[src/rtl/hazard_ctrl_unit.sv]
// Pipeline hazard controller: load-use scoreboard, cache stall and branch flush arbitration.
// Optional perf counters are built when HAZARD_PERF_EN is defined.
package hazard_pkg;
  typedef enum logic [6:0] {
    op_lui   = 7'b0110111,
    op_auipc = 7'b0010111,
    op_jal   = 7'b1101111,
    op_jalr  = 7'b1100111,
    op_br    = 7'b1100011,
    op_load  = 7'b0000011,
    op_store = 7'b0100011,
    op_imm   = 7'b0010011,
    op_reg   = 7'b0110011,
    op_csr   = 7'b1110011
  } rv32i_opcode;

  typedef struct packed {
    logic pc;
    logic if_id;
    logic id_ex;
    logic ex_mem;
    logic mem_wb;
  } stage_ctrl_t;

  typedef struct packed {
    stage_ctrl_t load;
    stage_ctrl_t rst;
  } pipeline_reg_ctrl_t;
endpackage

module hazard_ctrl_unit
  import hazard_pkg::*;
#(
  parameter int LOAD_LAT = 1
) (
  input  logic               clk,
  input  logic               rst,
  input  rv32i_opcode        ex_opcode,
  input  rv32i_opcode        id_opcode,
  input  logic [4:0]         ex_rd,
  input  logic [4:0]         id_sr1,
  input  logic [4:0]         id_sr2,
  input  logic               branch_rst,
  input  logic               imem_stall,
  input  logic               dmem_stall,
  output pipeline_reg_ctrl_t out,
  output logic               load_use_stall
`ifdef HAZARD_PERF_EN
  ,
  output logic [31:0]        perf_stall_cycles,
  output logic [31:0]        perf_flushes,
  output logic [31:0]        perf_load_use
`endif
);

  // One dummy slot at LOAD_LAT==1 keeps the vectors legal; it is tied off below.
  localparam int SB_D = (LOAD_LAT > 1) ? LOAD_LAT - 1 : 1;

  logic [SB_D-1:0]       sb_vld;
  logic [SB_D-1:0][4:0]  sb_rd;
  logic                  ex_load, push;
  logic                  use1, use2, hit1, hit2, hazard;
  logic                  pending_flush, flush_set, flush_clr;

  assign ex_load = (ex_opcode == op_load);
  assign push    = ex_load && (ex_rd != 5'd0) && !branch_rst;

  generate
    if (LOAD_LAT > 1) begin : g_sb
      always_ff @(posedge clk or negedge rst) begin
        if (!rst) begin
          sb_vld <= '0;
          sb_rd  <= '0;
        end else if (!dmem_stall) begin
          sb_vld[0] <= push;
          sb_rd[0]  <= push ? ex_rd : 5'd0;
          for (int i = 1; i < SB_D; i++) begin
            sb_vld[i] <= sb_vld[i-1];
            sb_rd[i]  <= sb_rd[i-1];
          end
        end
      end
    end else begin : g_nosb
      assign sb_vld = '0;
      assign sb_rd  = '0;
    end
  endgenerate

  always_comb begin
    use1 = !(id_opcode inside {op_lui, op_auipc, op_jal});
    use2 = id_opcode inside {op_reg, op_br, op_store};
    hit1 = ex_load && (ex_rd == id_sr1);
    hit2 = ex_load && (ex_rd == id_sr2);
    for (int i = 0; i < SB_D; i++) begin
      hit1 = hit1 || (sb_vld[i] && (sb_rd[i] == id_sr1));
      hit2 = hit2 || (sb_vld[i] && (sb_rd[i] == id_sr2));
    end
    hazard = (use1 && (id_sr1 != 5'd0) && hit1) ||
             (use2 && (id_sr2 != 5'd0) && hit2);
  end

  always_comb begin
    out            = '0;
    out.load       = '1;
    load_use_stall = 1'b0;
    flush_set      = 1'b0;
    flush_clr      = 1'b0;
    if (dmem_stall) begin
      out.load = '0;
    end else if (branch_rst) begin
      out.rst.if_id  = 1'b1;
      out.rst.id_ex  = 1'b1;
      out.rst.ex_mem = 1'b1;
      flush_set      = imem_stall;
    end else if (pending_flush && !imem_stall) begin
      // A hazard takes precedence: the bubble keeps the wrong-path fetch out of EX anyway.
      flush_clr = 1'b1;
      if (hazard) begin
        out.load.pc    = 1'b0;
        out.load.if_id = 1'b0;
        out.rst.id_ex  = 1'b1;
        load_use_stall = 1'b1;
      end else begin
        out.rst.if_id  = 1'b1;
      end
    end else if (imem_stall) begin
      out.load.pc    = 1'b0;
      out.load.if_id = 1'b0;
      out.rst.id_ex  = 1'b1;
    end else if (hazard) begin
      out.load.pc    = 1'b0;
      out.load.if_id = 1'b0;
      out.rst.id_ex  = 1'b1;
      load_use_stall = 1'b1;
    end
  end

  always_ff @(posedge clk or negedge rst) begin
    if (!rst)           pending_flush <= 1'b0;
    else if (flush_set) pending_flush <= 1'b1;
    else if (flush_clr) pending_flush <= 1'b0;
  end

`ifdef HAZARD_PERF_EN
  // pc is held only by the stall rules; ex_mem is reset only by a branch flush.
  always_ff @(posedge clk or negedge rst) begin
    if (!rst) begin
      perf_stall_cycles <= '0;
      perf_flushes      <= '0;
      perf_load_use     <= '0;
    end else begin
      if (!out.load.pc && (perf_stall_cycles != '1))
        perf_stall_cycles <= perf_stall_cycles + 32'd1;
      if (out.rst.ex_mem && (perf_flushes != '1))
        perf_flushes <= perf_flushes + 32'd1;
      if (load_use_stall && (perf_load_use != '1))
        perf_load_use <= perf_load_use + 32'd1;
    end
  end
`endif

endmodule

[config.mk]
export PLATFORM = asap7
export DESIGN_NAME = hazard_ctrl_unit
export DESIGN_NICKNAME = d
export VERILOG_FILES = /design/src/rtl/hazard_ctrl_unit.sv
export SDC_FILE = /design/constraint.sdc
export NUM_CORES = 1
export LEC_CHECK = 0
export BUFFER_PORTS_ARGS = -buffer_cell BUFx4_ASAP7_75t_R
export CAP_MARGIN = 20
export CORE_AREA = 1 1 5.1 5.3
export CORNER = TC
export DETAILED_ROUTE_END_ITERATION = 10
export DIE_AREA = 0 0 6.1 6.3
export PLACE_DENSITY = 0.86
export SYNTH_ARGS = -nofsm -noshare
export SYNTH_HDL_FRONTEND = slang
export SYNTH_SLANG_ARGS = --single-unit
[constraint.sdc]
# times in ps, capacitances in fF
create_clock -name clk -period 480 [get_ports clk]
set_input_delay 72 -clock clk [delete_from_list [all_inputs] [get_ports clk]]
set_output_delay 72 -clock clk [all_outputs]
set_load 2 [all_outputs]
Yosys cells after proc, flatten, opt, wreduce, memory -nomap -nowiden
Index checks and enable logic that the tools add are counted.

cells by class
  eq/ne operators = 9
  multiplexer cells = 25
  reduce and logical (&&, ||, !) cells = 15

operators by type and width
  operator                                                               count
  7-bit by 6-bit equality test with 1-bit output, second input constant  3
  1-bit 2-to-1 mux                                                       17
  7-bit equality test, second input constant                             2
  2-bit 2-to-1 mux                                                       6
  5-bit equality test                                                    2
  5-bit nonzero test                                                     2
  7-bit by 2-bit equality test with 1-bit output, second input constant  1
  7-bit by 5-bit equality test with 1-bit output, second input constant  1
  1-bit logical AND                                                      7
  3-bit 2-to-1 mux                                                       2
  3-bit nonzero test                                                     2
  1-bit zero test                                                        2
  2-bit nonzero test                                                     1
  1-bit logical OR                                                       1

word-level totals
  register bits after elaboration = 1
  output and inout port bits = 11
  logic and storage cells = 50

Longest topological paths before layout
  word-level depth = 11
  gate-level depth with buffers = 6
  depth with buffers taken out = 5

Worst setup path after synthesis
OpenSTA, ideal clock, no wires.

  path type = input to output
  from = in ex_opcode[4]
  to = out out[9] in the netlist's numbering
  data arrival time = 237.9 ps
  required time = 408.0 ps
  path slack = 170.1 ps
  cell stages on the path = 6
  path buffers = 1
  path through = NOR2x1 AND5x2 AND5x2 AO32x2 OAI21x1 BUFx2

RTL lines
  item                RTL line  source
  start: declaration  38        input rv32i_opcode ex_opcode,
  end: declaration    46        output pipeline_reg_ctrl_t out,

Worst setup path in the final report
  from = in ex_opcode[3]
  to = out load_use_stall

between the ends
  cells in the longest elaborated chain, start to end = 9
  elaborated cells between the ends (all ways) = 11
  classes of those cells = eq/ne (1); mux (5); reduce/logical (5)

RTL lines
  item                                                RTL line  source
  7-bit by 2-bit equality test with 1-bit output (*)  65        assign ex_load = (ex_opcode == op_load);
  1-bit logical AND (on tied branches)                92, 93
  1-bit logical AND (on tied branches)                98, 99
  1-bit logical OR (*)                                98        hazard = (use1 && (id_sr1 != 5'd0) && hit1) ||
  1-bit 2-to-1 mux (*)                                118, 130
  1-bit 2-to-1 mux                                    126       end else if (imem_stall) begin
  1-bit 2-to-1 mux (*)                                115       end else if (pending_flush && !imem_stall) begin
  1-bit 2-to-1 mux (*)                                110       end else if (branch_rst) begin
  1-bit 2-to-1 mux (*)                                108       if (dmem_stall) begin
  end: declaration                                    47        output logic load_use_stall

Every way passes the cells marked *; elsewhere a longest branch is shown, timed or not.

==> flow_metrics.tcl <==
set metrics [dict create \
    status "complete, no violations" \
    antenna_cells 0 \
    path_cells "BUFx4 -> NOR2x1 -> AND5x2 -> AND5x2 -> AO32x2 -> AND3x2 -> BUFx4" \
    wirelength_um 160 \
    p_per_area_nw_per_um2 2063 \
    worst_hold_slack_ps 68.64 \
    crit_path_start_kind "primary input" \
    rsz0062_at_grt "no" \
    hold_viol_final 0 \
    initial_core_util_pct 36.62 \
    synth_seq_cells 1 \
    regMostFlops "pending_flush" \
    largest_reg_flops 1 \
    wire_per_inst_um 1.301 \
    max_slew.worst_pin.slew_ps 43.29 \
    drive_above_1_share_pct 66.67 \
    p_leak_nw 9.224 \
    syn_area_sq_um 6.007 \
    rrSetupSlack_ps 343 \
    drtIter0Drc 1 \
    period_share_pct 72.73 \
    cts_setup_buffers 0 \
    postCtsHoldBufs 0 \
    avgSynthCellArea_sq_um 0.1092 \
    end_kind "output pin" \
    cp.required_ps 408 \
    grt_usage_pct 5.364 \
    clk_pin_slew_ps 0.1 \
    die_h_um 6.300 \
    fmax_mhz 2865 \
    vias 615 \
    fillerInstances 98 \
    io_buffers 42 \
    critPathMaxStageDelay_ps 42 \
    die_area_sq_um 38.43 \
    ir_worst_vdd_mv 0.3805 \
    slew_viol_final 0 \
    yosysWarnings 1 \
    skew_ps 0 \
    r2r_start "pending_flush" \
    seq_area_frac_synth_pct 6.311 \
    synth_top_area_share_pct 21.36 \
    r2r_end "pending_flush" \
    fp.coreArea_sq_um 16.40 \
    fin_tns_setup_ps 0 \
    grt_pass1_wl_um 277 \
    reg2regPathDepth 3 \
    synth.area.top_cells "XNOR2x2, AND5x2, INVx1" \
    crit_start "ex_opcode[3]" \
    cp_max_fo 4 \
    die_width_um 6.100 \
    grt_pass1_vias 722 \
    dpl.hpwl_um 156.7 \
    hold_path.class "primary input to async pin" \
    pre_cts_ws_ps 130.3 \
    clkLatencyLatePin_ps 0.04 \
    firstDrtPassIters 2 \
    reg.largest.list "pending_flush (1)" \
    io_pins 45 \
    routed_via_density 5.000 \
    power_w 0.00002238 \
    ys_types 23 \
    rows 15 \
    syn_to_final_growth_pct 80.58 \
    ctsResizeCount 0 \
    critical-path-slowest-cell "AND5x2" \
    synth_cells 55 \
    arrival_ps 277 \
    ant_nets 0 \
    drc 0 \
    yosysTopAreaCell "XNOR2x2" \
    grt_overflow 0 \
    slew_headroom_pct 86.47 \
    gp_congestion 0.5173 \
    max-cap-violations 0 \
    finalCriticalPeriod_ps 349.1 \
    fin_util_pct 66.13 \
    nets 129 \
    setup_violations 0 \
    timing.final.ws_setup_ps 130.9 \
    critical_path_class "primary input to output pin" \
    grt_max_degree 7 \
]
cells in the final DEF (no fill, tap or decap), drive strengths merged:
master and instances:
OAI21 3, TIEHI 1, NOR2 3, OR2 2, OA22 1, OR4 1
NAND2 2, OR5 1, OA21 3, AND5 2, XNOR2 9, AO32 1
DFFASRHQN 1, TIELO 2, AO21 1, OR3 1, INV 9, AND4 4
BUF 42, AND3 4
power breakdown:
part           internal, W  switching [W]   total [W]
Sequential      0.00000223    0.000000168  0.00000240
Clock                    0              0           0
Combinational    0.0000130     0.00000695   0.0000200
Total            0.0000153     0.00000711   0.0000224
metal layers:
metal,GRT usage (%),vias up,wire length (um)
M5,2.938,0,17
M4,4.702,18,30
M6,0,0,0
M2,9.499,283,49
M7,0,-,0
M1,-,257,-
M3,9.601,57,62
worst max-delay path by stage:
stage,endpoint
after floorplan,out[9]
after global placement,load_use_stall
after detailed placement,load_use_stall
after CTS,load_use_stall
after global routing,load_use_stall
final,load_use_stall
per-stage QoR:
stage                     cells  cell area (sq um)
final                       123              10.85
after global routing        123              10.85
after CTS                   123              10.85
after detailed placement    123              10.85
after global placement      123              10.85
after floorplan              56              6.051
cell type report:
cell class | instances | area, sq um | share of cell area, %
multi-input combinational | 38 | 4.782 | 44.09
timing repair buffer | 42 | 4.287 | 39.52
tap | 30 | 0.8748 | 8.065
inverter | 9 | 0.3937 | 3.629
sequential | 1 | 0.3791 | 3.495
tie | 3 | 0.1312 | 1.210
worst max-delay path, delay by kind of cell:
| family | cells | cell delay, ps |
|---|---|---|
| and+or+nand+nor | 4 | 120 |
| buffers and inverters | 2 | 47 |
| AOI/OAI and AO/OA | 1 | 36 |
Yosys cell counts:
cell         instances
AO21x1               1
AND3x2               1
OR4x1                1
INVx1                9
AND4x1               2
AO32x2               1
OAI21x1              3
TIELOx1              1
TIEHIx1              1
BUFx2                5
XNOR2x1              1
XNOR2x2              8
OR5x1                1
NOR2x1               3
DFFASRHQNx1          1
NAND2x1              2
OR3x1                1
OR2x2                2
AND3x1               3
AND4x2               2
OA22x2               1
OA21x2               3
AND5x2               2
cell families after synthesis:
| kind of cell | Yosys count | synth area share (%) |
|---|---|---|
| AND/OR/NAND/NOR | 20 | 38.35 |
| buffers and inverters | 14 | 12.62 |
| AO/OA/AOI/OAI | 9 | 16.99 |
| XOR/XNOR | 9 | 24.27 |
| other | 2 | 1.456 |
| flip-flops | 1 | 6.311 |
Note: power is estimated with default switching activity, not from simulation.
